[src/rtl/booth_pkg.sv]
// Shared types, widths and the saturating-add helper for the Booth multiplier family.
package booth_pkg;

    localparam int unsigned PROD_W    = 8;
    localparam int unsigned OPERAND_W = 4;
    localparam int unsigned SAT_ADD_W = 32;

    typedef enum logic {
        ACCUM = 1'b0,
        HOLD  = 1'b1
    } state_e;

    // Signed add clamped to an acc_w-bit range; returns {sat_flag, result}.
    // Operands arrive sign-extended to SAT_ADD_W; only the low acc_w result bits matter.
    function automatic logic [SAT_ADD_W:0] sat_add(
        input logic signed [SAT_ADD_W-1:0] acc,
        input logic signed [SAT_ADD_W-1:0] p,
        input int unsigned                 acc_w
    );
        longint sum;
        longint max_v;
        longint min_v;
        sum   = longint'(acc) + longint'(p);
        max_v = (longint'(64'sd1) <<< (acc_w - 1)) - 64'sd1;
        min_v = -max_v - 64'sd1;
        if (sum > max_v) begin
            return {1'b1, max_v[SAT_ADD_W-1:0]};
        end
        if (sum < min_v) begin
            return {1'b1, min_v[SAT_ADD_W-1:0]};
        end
        return {1'b0, sum[SAT_ADD_W-1:0]};
    endfunction

endpackage

[src/rtl/booth_prod_accum_if.sv]
// Product-in / result-out handshake bundle for the product accumulator.
interface booth_prod_accum_if #(
    parameter int unsigned P_W   = 8,
    parameter int unsigned ACC_W = 12,
    parameter int unsigned CNT_W = 3
);
    logic             clear;
    logic             in_valid;
    logic             in_ready;
    logic [P_W-1:0]   p;
    logic             out_valid;
    logic             out_ready;
    logic [ACC_W-1:0] acc_out;
    logic             sat;
    logic [CNT_W-1:0] term_cnt;

    modport master (
        output clear, in_valid, p, out_ready,
        input  in_ready, out_valid, acc_out, sat, term_cnt
    );

    modport slave (
        input  clear, in_valid, p, out_ready,
        output in_ready, out_valid, acc_out, sat, term_cnt
    );
endinterface

[src/rtl/booth_sat_adder.sv]
// Combinational saturating signed add of a product into the accumulator.
module booth_sat_adder
    import booth_pkg::*;
#(
    parameter int unsigned ACC_W = 12,
    parameter int unsigned P_W   = 8
) (
    input  logic signed [ACC_W-1:0] acc,
    input  logic signed [P_W-1:0]   p,
    output logic signed [ACC_W-1:0] sum_c,
    output logic                    sat_c
);

    logic [SAT_ADD_W:0] res;
    logic               unused_hi;

    // Widen both operands and clamp the result into ACC_W bits.
    always_comb begin
        res       = sat_add(32'(acc), 32'(p), ACC_W);
        sum_c     = res[ACC_W-1:0];
        sat_c     = res[SAT_ADD_W];
        unused_hi = ^res[SAT_ADD_W-1:ACC_W];
    end

endmodule

[src/rtl/booth_prod_accum.sv]
// Accumulates N_TERMS signed products with saturation and hands out the group result.
module booth_prod_accum
    import booth_pkg::*;
#(
    parameter int unsigned P_W     = PROD_W,
    parameter int unsigned ACC_W   = 12,
    parameter int unsigned N_TERMS = 4
) (
    input  logic               clk,
    input  logic               rst_n,
    booth_prod_accum_if.slave  bus
);

    localparam int unsigned CNT_W = $clog2(N_TERMS + 1);

    state_e           state_q;
    state_e           state_d;
    logic [ACC_W-1:0] acc_q;
    logic             sat_q;
    logic [CNT_W-1:0] cnt_q;
    logic             in_ready_c;
    logic             accept_c;
    logic             last_c;
    logic [ACC_W-1:0] sum_c;
    logic             add_sat_c;

    booth_sat_adder #(
        .ACC_W (ACC_W),
        .P_W   (P_W)
    ) u_sat_adder (
        .acc   (acc_q),
        .p     (bus.p),
        .sum_c (sum_c),
        .sat_c (add_sat_c)
    );

    assign accept_c = bus.in_valid && in_ready_c;
    assign last_c   = (cnt_q == CNT_W'(N_TERMS - 1));

    // State register.
    always_ff @(posedge clk or negedge rst_n) begin
        if (!rst_n) begin
            state_q <= ACCUM;
        end else begin
            state_q <= state_d;
        end
    end

    // Next-state: clear wins, a group's last accept enters HOLD, the output handshake leaves it.
    always_comb begin
        state_d = state_q;
        if (bus.clear) begin
            state_d = ACCUM;
        end else begin
            case (state_q)
                ACCUM:   if (accept_c && last_c) state_d = HOLD;
                HOLD:    if (bus.out_ready)      state_d = ACCUM;
                default: state_d = ACCUM;
            endcase
        end
    end

    // Handshake outputs decoded from state; in_ready is held low while in reset.
    always_comb begin
        in_ready_c    = 1'b0;
        bus.out_valid = 1'b0;
        case (state_q)
            ACCUM:   in_ready_c    = rst_n;
            HOLD:    bus.out_valid = 1'b1;
            default: in_ready_c    = 1'b0;
        endcase
        bus.in_ready = in_ready_c;
    end

    // Accumulator, sticky saturation flag and term counter.
    always_ff @(posedge clk or negedge rst_n) begin
        if (!rst_n) begin
            acc_q <= '0;
            sat_q <= 1'b0;
            cnt_q <= '0;
        end else if (bus.clear || (state_q == HOLD && bus.out_ready)) begin
            acc_q <= '0;
            sat_q <= 1'b0;
            cnt_q <= '0;
        end else if (accept_c) begin
            acc_q <= sum_c;
            sat_q <= sat_q | add_sat_c;
            cnt_q <= cnt_q + CNT_W'(1);
        end
    end

    assign bus.acc_out  = acc_q;
    assign bus.sat      = sat_q;
    assign bus.term_cnt = cnt_q;

endmodule

[src/flat_wrapper.sv]
// flat-port wrapper written by rule: the top's interface ports become plain ports
module booth_prod_accum_flat import booth_pkg::*;
#(
    parameter int unsigned P_W     = PROD_W,
    parameter int unsigned ACC_W   = 12,
    parameter int unsigned N_TERMS = 4
)
  (clk, rst_n, bus_clear, bus_in_valid, bus_p, bus_out_ready, bus_in_ready, bus_out_valid, bus_acc_out, bus_sat, bus_term_cnt);
  booth_prod_accum_if #(.P_W(P_W), .ACC_W(ACC_W)) bus_i ();
  input  logic clk;
  input  logic rst_n;
  input wire logic [$bits(bus_i.clear)-1:0] bus_clear;
  input wire logic [$bits(bus_i.in_valid)-1:0] bus_in_valid;
  input wire logic [$bits(bus_i.p)-1:0] bus_p;
  input wire logic [$bits(bus_i.out_ready)-1:0] bus_out_ready;
  output wire logic [$bits(bus_i.in_ready)-1:0] bus_in_ready;
  output wire logic [$bits(bus_i.out_valid)-1:0] bus_out_valid;
  output wire logic [$bits(bus_i.acc_out)-1:0] bus_acc_out;
  output wire logic [$bits(bus_i.sat)-1:0] bus_sat;
  output wire logic [$bits(bus_i.term_cnt)-1:0] bus_term_cnt;
  assign bus_i.clear = bus_clear;
  assign bus_i.in_valid = bus_in_valid;
  assign bus_i.p = bus_p;
  assign bus_i.out_ready = bus_out_ready;
  assign bus_in_ready = bus_i.in_ready;
  assign bus_out_valid = bus_i.out_valid;
  assign bus_acc_out = bus_i.acc_out;
  assign bus_sat = bus_i.sat;
  assign bus_term_cnt = bus_i.term_cnt;
  booth_prod_accum #(.P_W(P_W), .ACC_W(ACC_W), .N_TERMS(N_TERMS)) u_core (.clk(clk), .rst_n(rst_n), .bus(bus_i));
endmodule
[config.mk]
export PLATFORM = asap7
export DESIGN_NAME = booth_prod_accum_flat
export DESIGN_NICKNAME = d
export VERILOG_FILES = /design/src/rtl/booth_pkg.sv /design/src/rtl/booth_prod_accum_if.sv /design/src/rtl/booth_sat_adder.sv /design/src/rtl/booth_prod_accum.sv /design/src/flat_wrapper.sv
export SDC_FILE = /design/constraint.sdc
export NUM_CORES = 1
export LEC_CHECK = 0
export BUFFER_PORTS_ARGS = -buffer_cell BUFx3_ASAP7_75t_R
export CAP_MARGIN = 20
export CORE_ASPECT_RATIO = 0.5
export CORE_MARGIN = 2.5
export CORE_UTILIZATION = 29
export CORNER = WC
export DETAILED_ROUTE_END_ITERATION = 6
export PLACE_DENSITY_LB_ADDON = 0.05
export SLEW_MARGIN = 20
export SYNTH_ARGS = -nofsm -noshare
export SYNTH_HDL_FRONTEND = slang
export SYNTH_SLANG_ARGS = --single-unit
export TNS_END_PERCENT = 30
[constraint.sdc]
# times in ps, capacitances in fF
create_clock -name clk -period 620 [get_ports clk]
set_input_delay 31 -clock clk [delete_from_list [all_inputs] [get_ports clk]]
set_output_delay 31 -clock clk [all_outputs]
set_load 1 [all_outputs]
-- Word level (Yosys, flattened, before mapping)
Cells that the tools add are included.
- shifts and indexed selects: 0
- reductions and logical operators: 5
- equal/unequal tests: 1
- order comparisons: 2
- divide/modulo/power cells: 0
- muxes and demuxes: 19
- $add $sub $neg: 2
- bitwise logic cells: 2
- $mul: 0
- operators with widths (cell ; number):
    $mux W33 ; 4
    $gt A64 B12 Y1 const B ; 1
    $lt A64 B12 Y1 const B ; 1
    $mux W12 ; 2
    $add A12 B8 Y13 ; 1
    $mux W1 ; 10
    $mux W3 ; 2
    $add A3 B1 Y3 const B ; 1
    $eq A3 B2 Y1 const B ; 1
    $logic_and A1 B1 Y1 ; 3
    $pmux W1 S2 ; 1
    $reduce_bool A2 Y1 ; 1
    $logic_or A1 B1 Y1 ; 1
    $not A1 Y1 ; 1
    $or A1 B1 Y1 ; 1
- word-level logic and storage cells: 35
- memory bits (read-only): 0
- bits in writable memories: 0
- memories: 0
- latch bits: 0
- bits of input ports: 13
- output and inout port bits: 18
- register bits: 17

-- Depth between registers and ports, before layout
Gate-level depths: netlist (run 1).
- depth in word-level cells: 9
- mapped depth: 13
- depth with buffers taken out: 11

-- By module
Synthesis (run 1) repeated with hierarchy kept, for this count alone.
- cell total of the unflattened synthesis: 176
- area total of the unflattened synthesis: 23.722 um^2
- modules (own cells, without submodules) (module ; area each (um^2) ; cells each ; seq. area each (um^2) ; instances):
    booth_prod_accum ; 12.918 ; 82 ; 6.444 ; 1
    booth_sat_adder ; 10.804 ; 94 ; 0.000 ; 1

-- Worst setup path after synthesis (run 1)
No wires, ideal clock.
- path type: register to register
- start: register u_core.acc_q[2] (netlist: u_core.bus.acc_out[2])
- end: register u_core.acc_q[8] (netlist: u_core.bus.acc_out[8])
- stages on the path, launching flop included: 12
- clock period less this slack: 693.0 ps
- arrival time: 658.6 ps
- data required time: 585.5 ps
- slack: -73.0 ps
- buffers on the path: 2
- library setup time: 34.5 ps
- cell sequence: DFFASRHQNx1 > OA211x2 > OR4x1 > AO32x1 > BUFx6f > OA21x2 > OAI22x1 > FAx1 > AOI211x1 > BUFx2 > AO21x1 > AO211x2
- longest elaborated chain between the ends: 8
- elaborated cells on any way between the ends: 11
- classes of those cells: add/sub: 1; order compare: 2; mux: 8
- ends and longest elaborated chain (element ; line ; RTL):
    from (decl) ; booth_prod_accum.sv:18 ; logic [ACC_W-1:0] acc_q;
    from (signal assigned) ; booth_prod_accum.sv:86 ; acc_q <= sum_c;
    $add A12 B8 Y13 * ; booth_pkg.sv:23 ; sum = longint'(acc) + longint'(p);
    $lt A64 B12 Y1 ; booth_pkg.sv:29 ; if (sum < min_v) begin
    $mux W1 (2 in series) ; booth_pkg.sv:29 ;
    $mux W33 ; booth_pkg.sv:32 ; return {1'b0, sum[SAT_ADD_W-1:0]};
    $mux W33 * ; booth_pkg.sv:29 ;
    $mux W12 * ; booth_prod_accum.sv:85 ; end else if (accept_c) begin
    $mux W12 * ; booth_prod_accum.sv:81 ; end else if (bus.clear || (state_q == HOLD && bus.out_ready)) begin
Every way passes the cells marked *; elsewhere a longest branch is shown, timed or not. The select of a mux whose other input is x is not followed.
A chain may end at the register's enable or synchronous reset.

-- Worst setup path after layout (run 1)
Ends and elaborated chain as after synthesis.

==> results of run 1 <==
-- cells by family after synthesis --
logic type                 after synthesis  synth area share, %
AOI/OAI and AO/OA                       51                 30.0
and+or+nand+nor                         36                 15.4
buffers and inverters                   31                 7.93
DFF                                     17                 31.0
xor gates and xnor gates                15                 11.6
adders and majority gates                5                 3.86
other                                    1                0.211
-- routing by layer --
layer  vias to the layer above  track usage [%]  wire (um)  share of wire (%)
M7                           -                0          0                  0
M6                           0                0          0                  0
M5                           0            0.653         14                2.6
M4                          14             2.09         59                 11
M3                          72             6.33        237                 44
M2                         957             8.01        230                 42
M1                         659                -          -                  -
-- through the flow --
step                hold slack [ps]  worst slack [ps]
floorplan                      2.75             -58.5
global placement               45.0             -10.5
detailed placement             45.0             -18.1
CTS                            7.20             -14.6
global route                   8.29             -40.6
finish                         7.97             -13.9
-- where the power goes --
| part | switching, mW | internal (mW) |
|---|---|---|
| clock | 0.00839 | 0.00806 |
| combinational | 0.0206 | 0.0238 |
| sequential | 0.00203 | 0.0200 |
| total | 0.0310 | 0.0519 |
-- tightest hold or removal path, cell delays in order --
cell and delay (ps):
BUFx3 23, AO21x1 31, AND3x1 23
-- sequential cells by signal, summed over array words and instances, names as in the netlist --
register	count
u_core.state_q	1
u_core.bus.term_cnt	3
u_core.bus.sat	1
u_core.bus.acc_out	12
-- worst max-delay path by stage --
stage,startpoint,end,slack [ps],cells past startpoint
final,u_core.bus.acc_out[2]$_DFFE_PN0P_,u_core.bus.acc_out[8]$_DFFE_PN0P_,-14,10
after global routing,u_core.bus.acc_out[2]$_DFFE_PN0P_,u_core.bus.acc_out[9]$_DFFE_PN0P_,-41,11
after CTS,u_core.bus.acc_out[2]$_DFFE_PN0P_,u_core.bus.acc_out[8]$_DFFE_PN0P_,-15,10
after detailed placement,u_core.bus.acc_out[2]$_DFFE_PN0P_,u_core.bus.acc_out[8]$_DFFE_PN0P_,-18,10
after global placement,u_core.bus.acc_out[4]$_DFFE_PN0P_,u_core.bus.acc_out[8]$_DFFE_PN0P_,-10,11
after floorplan,u_core.bus.acc_out[2]$_DFFE_PN0P_,u_core.bus.acc_out[8]$_DFFE_PN0P_,-58,11
-- cell type report --
cell class	instances	area, sq um	share of cell area, %
multi-input cells	107	12.6	46.7
flip-flops and latches	17	6.44	23.8
repair buffers	56	4.59	17.0
well taps	42	1.22	4.52
inverters	24	1.06	3.93
tie cells	17	0.744	2.74
clock buffers	4	0.379	1.40
-- synth_stat cells --
library cell	count
FAx1	2
OR3x1	4
AND2x2	10
OR4x1	2
XNOR2x2	11
AOI22x1	3
OR2x2	2
AO21x1	15
BUFx2	6
INVx2	1
OAI21x1	4
AO22x1	2
MAJx2	3
OA21x2	1
AOI211x1	1
AO211x2	1
OA31x2	1
OA22x2	1
BUFx6f	1
AND4x1	1
OA222x2	1
OAI22x1	2
OA211x2	4
NAND2x1	9
DFFASRHQNx1	17
AO221x1	7
TIEHIx1	1
AO32x1	4
INVx1	23
NOR2x1	5
AND3x1	3
XOR2x2	4
AOI21x1	4
-- repair_timing --
action / in CTS / in global routing
endpoints found under the hold margin: 18 / 0
hold buffers: 5 / 0
pin swaps: 2 / 6
setup buffers: 2 / 0
setup endpoints to repair: 6 / 11
==> impl_metrics.json, run 1 <==
{
  "status": "finished, violations left",
  "violations": "setup timing",
  "cts-resized-gates": 0,
  "coreArea_sq_um": 67.4,
  "die_y_um": 11.0,
  "die_area_sq_um": 186,
  "yosys.area.top_type": "DFFASRHQNx1",
  "stdcell_area_sq_um": 27.1,
  "tightest_slew_ps": 126,
  "ys_ff_latch": 17,
  "hold_viol": 0,
  "grt_setup_unrepaired": "yes",
  "yosys.area.top_type_share_pct": 31.0,
  "cts_tree": "built",
  "drc_errors": 0,
  "insertedDiodeCount": 0,
  "place_area_sq_um": 26.2,
  "clk_latency_ps": 74,
  "power.total_mw": 0.0832,
  "io-pin-count": 31,
  "ys_seq_area_share_pct": 31.0,
  "path_cells": "OA211x2, OR4x1, AO32x1, OA21x2, OAI22x1, FAx1, AOI211x1, BUFx6f, AO21x1, AO211x2",
  "final_cell_count_no_fill": 267,
  "finalWorstSetupSlack_ps": -13.9,
  "cts.sinks": 17,
  "min_path_cells": 3,
  "grt_overflow": 0,
  "final_common_cell": "BUFx3",
  "cts_buffers": 3,
  "grt_max_degree": 18,
  "min-delay-start": "bus_in_valid",
  "clk_path_buf_depth": 2,
  "critPathKind": "reg -> reg",
  "r2r_start": "u_core.bus.acc_out[2]$_DFFE_PN0P_",
  "hold_end": "u_core.bus.term_cnt[0]$_DFFE_PN0P_",
  "dp_hpwl_um": 431,
  "cts.clk_slew.worst_paths_ps": 32,
  "syn_area_per_cell_sq_um": 0.133,
  "fp.dieW_um": 17.0,
  "cp-end-kind": "flop",
  "fmax_ghz": 1.58,
  "power_density_mw_per_mm2": 3070,
  "cp_top_family": "compound AO/OA/AOI/OAI gates",
  "ant_nets": 0,
  "drive_gt1_share_pct": 44.4,
  "cp_max_fo": 9,
  "gp_congestion": 0.516,
  "fin_worst_skew_ps": 4.73,
  "clockRootBuffer": "BUFx4",
  "post-route-util_pct": 40.2,
  "htreeDepth": 1,
  "grt_use_total_pct": 3.50,
  "nFillCells": 375,
  "final_net_count": 241,
  "peakVddDrop_mv": 1.19,
  "ys_warn_count": 1,
  "finalSetupViolCount": 6,
  "setup_tns_ps": -50.4,
  "yosysUniqueCellTypes": 33,
  "port_buffers": 30,
  "fin_crit_sh_pct": 102,
  "first_global_vias": 1579,
  "slew_violations": 0,
  "rr_worst_depth": 10,
  "leakage_nw": 297,
  "min_path_type": "in -> reg",
  "wirelength_um": 542,
  "relSlewSlack_pct": 60.5,
  "arrival_ps": 682,
  "via_count": 1702,
  "cap_violations": 0,
  "area_growth_syn_to_layout_pct": 30.4,
  "r2r_slack_ps": -14,
  "worst_path_largest_cell_delay_ps": 112,
  "worst_ep_required_time_ps": 669,
  "slowest_stage": "DFFASRHQNx1",
  "finalCriticalPeriod_ps": 634,
  "dp.cells": 256,
  "first_pass_iters": 3,
  "wl_per_cell_um": 2.03,
  "final_cell_mix": "BUFx3 (30), BUFx2 (26), INVx1 (23), DFFASRHQNx1 (17), TIEHIx1 (17)",
  "synthesis.area_sq_um": 20.8,
  "vias_per_cell": 6.37,
  "initial_core_util_pct": 30.8,
  "critPathBufInv": 1,
  "synthCells": 156,
  "grt_pass1_wl_um": 833,
  "cp-start-kind": "flop",
  "worstReg2RegEnd": "u_core.bus.acc_out[8]$_DFFE_PN0P_",
  "rows": 21,
  "ys_top_cells_by_area": "DFFASRHQNx1 (31%), XNOR2x2 (8.5%), AO21x1 (6.3%)",
  "drt_iter0_drc": 36
}
Note: power is estimated with default switching activity, not from simulation.
==> run 2, diff against run 1 <==
--- a/config.mk
+++ b/config.mk
@@ -12,7 +12,6 @@
 export CORE_UTILIZATION = 29
 export CORNER = WC
 export DETAILED_ROUTE_END_ITERATION = 6
-export PLACE_DENSITY_LB_ADDON = 0.05
 export SLEW_MARGIN = 20
 export SYNTH_ARGS = -nofsm -noshare
 export SYNTH_HDL_FRONTEND = slang
==> impl_metrics.json, run 2 (synthesis gave the netlist of run 1 again) <==
{
  "drt_iter0_drc": 45,
  "slew_violations": 0,
  "first_pass_iters": 4,
  "fin_crit_sh_pct": 104,
  "first_global_vias": 1617,
  "dp_hpwl_um": 414,
  "cts.clk_slew.worst_paths_ps": 33,
  "die_area_sq_um": 186,
  "wl_m2_um": 192,
  "insertedDiodeCount": 0,
  "place_area_sq_um": 26.2,
  "drc_errors": 0,
  "grt_max_degree": 18,
  "grt_overflow": 0,
  "final_cell_count_no_fill": 269,
  "die_y_um": 11.0,
  "final_common_cell": "BUFx3",
  "vias_per_cell": 6.44,
  "coreArea_sq_um": 67.4,
  "htreeDepth": 1,
  "clockRootBuffer": "BUFx4",
  "fp.dieW_um": 17.0,
  "finalCriticalPeriod_ps": 643,
  "arrival_ps": 689,
  "grt_pass1_wl_um": 799,
  "fmax_ghz": 1.56,
  "port_buffers": 30,
  "final_net_count": 243,
  "grt_use_total_pct": 3.34,
  "violations": "setup timing",
  "clk_latency_ps": 74,
  "cp-start-kind": "flop",
  "area_growth_syn_to_layout_pct": 31.5,
  "finalSetupViolCount": 6,
  "wl_per_cell_um": 1.91,
  "io-pin-count": 31,
  "cts_buffers": 3,
  "ant_nets": 0,
  "worst_ep_required_time_ps": 666,
  "seqPwrFrac_pct": 25.3,
  "relSlewSlack_pct": 61.0,
  "cp-end-kind": "flop",
  "finalWorstSetupSlack_ps": -22.5,
  "rows": 21,
  "power.total_mw": 0.0871,
  "dp.cells": 257,
  "via_count": 1732,
  "hold_viol": 0,
  "initial_core_util_pct": 30.8,
  "fin_worst_skew_ps": 4.80,
  "power_density_mw_per_mm2": 3190,
  "wl_m3_um": 249,
  "tightest_slew_ps": 125,
  "grt_setup_unrepaired": "yes",
  "drive_gt1_share_pct": 44.9,
  "clk_path_buf_depth": 2,
  "stdcell_area_sq_um": 27.3,
  "p_comb_share_pct": 50.8,
  "intPower_mw": 0.0558,
  "wirelength_um": 513,
  "final_cell_mix": "BUFx3 (32), BUFx2 (26), INVx1 (23), DFFASRHQNx1 (17), TIEHIx1 (17)",
  "leakage_nw": 302,
  "largest_register_ffs": 12,
  "cp_max_fo": 4,
  "min_path_type": "in -> reg",
  "hold_ws_ps": 8.97,
  "critPathKind": "reg -> reg",
  "status": "finished, violations left",
  "power_switching_mw": 0.0310,
  "peakVddDrop_mv": 1.23,
  "dr.max_layer_used": "M5",
  "cap_violations": 0,
  "p_clk_share_pct": 23.8,
  "switching_share_pct": 35.6,
  "gp_congestion": 0.543,
  "cts.sinks": 17,
  "cts_tree": "built",
  "wl_m4_um": 38
}
==> run 2: changes by cell type in the layout (fill, tap and decap cells not counted) <==
| cell | delta |
|---|---|
| BUFx10 | +1 |
| BUFx6f | -1 |
| BUFx3 | +2 |
==> run 2: metal layers <==
metal | up-vias | global-route usage [%]
M7 | - | 0
M2 | 946 | 6.99
M5 | 0 | 1.44
M1 | 663 | -
M6 | 0 | 0
M4 | 27 | 1.10
M3 | 96 | 6.69
==> run 2: path summary, 6_finish.rpt <==
path	start	cells past startpoint	to	slack, ps
min in group asynchronous	rst_n	3	u_core.bus.acc_out[5]$_DFFE_PN0P_	20
min reg2reg	u_core.bus.term_cnt[1]$_DFFE_PN0P_	2	u_core.bus.term_cnt[1]$_DFFE_PN0P_	109
min	bus_in_valid	3	u_core.bus.term_cnt[0]$_DFFE_PN0P_	9
max	u_core.bus.acc_out[1]$_DFFE_PN0P_	10	u_core.bus.acc_out[8]$_DFFE_PN0P_	-23
max reg2reg	u_core.bus.acc_out[1]$_DFFE_PN0P_	10	u_core.bus.acc_out[8]$_DFFE_PN0P_	-23
max in group asynchronous	rst_n	3	u_core.bus.acc_out[9]$_DFFE_PN0P_	566
==> run 2: through the flow <==
stage	setup TNS, ps	setup slack, ps	utilization (%)
5_1_grt	-239	-42.5	40.6
4_1_cts	-59.0	-18.9	40.2
2_1_floorplan	-366	-58.5	-
6_report	-65.9	-22.5	40.6
3_3_place_gp	-7.92	-5.13	38.9
3_5_place_dp	-54.4	-18.2	38.9
==> run 2: what timing repair did <==
action / in CTS / in global routing
setup buffers: 0 / 3
pin swaps: 3 / 5
hold buffers: 5 / 0
setup endpoints to repair: 9 / 11
gates resized for setup: 0 / 1
hold endpoints to repair: 18 / 0
==> run 2: cell type report <==
cell class / count / area (sq um)
fillers: 344 / 40.0
flip-flops and latches: 17 / 6.44
well taps: 42 / 1.22
multi-input cells: 107 / 12.6
inverters: 24 / 1.06
clock buffers: 4 / 0.510
repair buffers: 58 / 4.69
tie cells: 17 / 0.744
==> run 2: power groups by stage <==
stage          clock, mW  combinational, mW  sequential, mW
6_report          0.0208             0.0443          0.0221
5_1_grt           0.0218             0.0466          0.0223
4_1_cts           0.0212             0.0441          0.0221
3_5_place_dp           0             0.0435          0.0225
3_3_place_gp           0             0.0434          0.0224
2_1_floorplan          0             0.0308          0.0225
==> run 2: critical path, cell delays in order, from the launching register on <==
cell and delay [ps]:
DFFASRHQNx1 104, OA211x2 71, OR4x1 58, AO32x1 54, OA21x2 42, OAI22x1 24, FAx1 94, AOI211x1 50
BUFx3 47, AO21x1 31, AO211x2 39
==> run 3, diff against run 2 <==
--- a/config.mk
+++ b/config.mk
@@ -8,7 +8,6 @@
 export BUFFER_PORTS_ARGS = -buffer_cell BUFx3_ASAP7_75t_R
 export CAP_MARGIN = 20
 export CORE_ASPECT_RATIO = 0.5
-export CORE_MARGIN = 2.5
 export CORE_UTILIZATION = 29
 export CORNER = WC
 export DETAILED_ROUTE_END_ITERATION = 6
==> impl_metrics.json, run 3 (synthesis gave the netlist of run 1 again) <==
{
  "status": "finished, violations left",
  "violations": "setup timing",
  "clk_latency_ps": 73,
  "cts_tree": "built",
  "drt_iter0_drc": 42,
  "rr_worst_depth": 11,
  "first_pass_iters": 4,
  "nFillCells": 339,
  "dp.cells": 257,
  "power.total_mw": 0.0833,
  "cp_top_family": "compound AO/OA/AOI/OAI gates",
  "min_path_type": "in -> reg",
  "vias_per_cell": 6.50,
  "wirelength_um": 457,
  "hold_end": "u_core.bus.term_cnt[0]$_DFFE_PN0P_",
  "cts.sinks": 17,
  "worstReg2RegEnd": "u_core.bus.acc_out[9]$_DFFE_PN0P_",
  "clockRootBuffer": "BUFx4",
  "grt_pass1_wl_um": 747,
  "tightest_slew_ps": 125,
  "grt_overflow": 0,
  "wl_per_cell_um": 1.69,
  "grt_max_degree": 18,
  "final_cell_count_no_fill": 270,
  "cp-end-kind": "flop",
  "final_common_cell": "BUFx3",
  "insertedDiodeCount": 0,
  "cp-start-kind": "flop",
  "dp_hpwl_um": 363,
  "p_comb_share_pct": 53.7,
  "largest_register_ffs": 12,
  "fin_worst_skew_ps": 3.33,
  "place_area_sq_um": 26.3,
  "slowest_stage": "DFFASRHQNx1",
  "clk_path_buf_depth": 2,
  "grt_use_total_pct": 5.11,
  "switching_share_pct": 36.8,
  "rows": 21,
  "peakVddDrop_mv": 1.09,
  "worst_path_largest_cell_delay_ps": 112,
  "port_buffers": 30,
  "intPower_mw": 0.0523,
  "power_switching_mw": 0.0307,
  "cts.clk_slew.worst_paths_ps": 32,
  "fin_crit_sh_pct": 103,
  "setup_tns_ps": -114,
  "area_growth_syn_to_layout_pct": 31.9,
  "grt_setup_unrepaired": "yes",
  "min_path_cells": 3,
  "die_area_sq_um": 112,
  "cts_buffers": 3,
  "ant_nets": 0,
  "first_global_vias": 1657,
  "stdcell_area_sq_um": 27.4,
  "hold_ws_ps": 11.4,
  "min-delay-start": "bus_in_valid",
  "path_cells": "OA222x2, OR4x1, AO32x1, OA21x2, OAI22x1, FAx1, AOI211x1, BUFx6f, NAND2x1, AOI21x1, AO221x1",
  "crit_start": "u_core.bus.acc_out[2]$_DFFE_PN0P_",
  "seqPwrFrac_pct": 26.5,
  "r2r_slack_ps": -19,
  "finalCriticalPeriod_ps": 639,
  "p_clk_share_pct": 19.8,
  "critPathKind": "reg -> reg",
  "finalSetupViolCount": 10,
  "final_cell_mix": "BUFx3 (31), BUFx2 (27), INVx1 (23), DFFASRHQNx1 (17), TIEHIx1 (17)",
  "initial_core_util_pct": 30.7,
  "hold_viol": 0,
  "gp_congestion": 0.527,
  "die_y_um": 7.99,
  "critPathBufInv": 1,
  "io-pin-count": 31,
  "arrival_ps": 685,
  "fmax_ghz": 1.57,
  "via_count": 1756,
  "cap_violations": 0,
  "drc_errors": 0,
  "relSlewSlack_pct": 61.1,
  "coreArea_sq_um": 67.7,
  "final_net_count": 244,
  "fp.dieW_um": 14.0,
  "worst_ep_required_time_ps": 666,
  "slew_violations": 0,
  "leakage_nw": 306,
  "htreeDepth": 1,
  "cp_max_fo": 5,
  "drive_gt1_share_pct": 45.2,
  "r2r_start": "u_core.bus.acc_out[2]$_DFFE_PN0P_",
  "power_density_mw_per_mm2": 3040,
  "finalWorstSetupSlack_ps": -18.8
}
[run 3: how the worst max path moves through the flow]
stage | to | slack (ps) | depth (start not counted)
after detailed placement | u_core.bus.acc_out[9]$_DFFE_PN0P_ | -21 | 11
after CTS | u_core.bus.acc_out[9]$_DFFE_PN0P_ | -17 | 11
after global routing | u_core.bus.acc_out[9]$_DFFE_PN0P_ | -39 | 11
final | u_core.bus.acc_out[9]$_DFFE_PN0P_ | -19 | 11
after floorplan | u_core.bus.acc_out[8]$_DFFE_PN0P_ | -58 | 11
after global placement | u_core.bus.acc_out[9]$_DFFE_PN0P_ | -9 | 11
[run 3: cell type report]
cell class / instances / area (sq um) / share of cell area [%]
Multi-Input combinational cell: 107 / 12.6 / 46.1
Sequential cell: 17 / 6.44 / 23.5
Timing Repair Buffer: 59 / 4.90 / 17.9
Tap cell: 42 / 1.22 / 4.47
Inverter: 24 / 1.06 / 3.89
Tie cell: 17 / 0.744 / 2.71
Clock buffer: 4 / 0.379 / 1.38
[run 3: routing by layer]
| layer | part of all wire [%] | routed length, um | vias up | GRT usage (%) |
|---|---|---|---|---|
| M2 | 37 | 170 | 967 | 11.1 |
| M6 | 0 | 0 | 0 | 0 |
| M4 | 8.3 | 38 | 29 | 1.43 |
| M7 | 0 | 0 | - | 0 |
| M1 | - | - | 665 | - |
| M3 | 48 | 221 | 95 | 10.4 |
| M5 | 5.7 | 26 | 0 | 1.91 |
[run 3: timing repair]
item	4_1_cts	5_1_grt
endpoints found under the setup margin	6	11
endpoints found under the hold margin	18	0
resized for setup	0	0
setup buffers	4	0
pin swaps	7	3
cloned	0	0
hold buffers	5	0
[run 3: power groups by stage]
stage | combinational (mW) | sequential, mW | clock [mW]
after floorplan | 0.0308 | 0.0225 | 0
after global placement | 0.0433 | 0.0225 | 0
after detailed placement | 0.0435 | 0.0226 | 0
after CTS | 0.0449 | 0.0221 | 0.0168
after global routing | 0.0468 | 0.0223 | 0.0174
final | 0.0448 | 0.0221 | 0.0165
[run 3: through the flow]
step / setup slack [ps] / util (%)
3_3_place_gp: -9.15 / 38.8
2_1_floorplan: -58.5 / -
5_1_grt: -38.7 / 40.5
3_5_place_dp: -20.6 / 38.8
6_report: -18.8 / 40.5
4_1_cts: -16.6 / 40.5
[run 3: worst reg2reg max path, stage by stage (launching register included)]
cell         delay, ps
DFFASRHQNx1        112
OA222x2             58
OR4x1               61
AO32x1              54
OA21x2              42
OAI22x1             26
FAx1                97
AOI211x1            48
BUFx6f              43
NAND2x1             16
AOI21x1             21
AO221x1             33
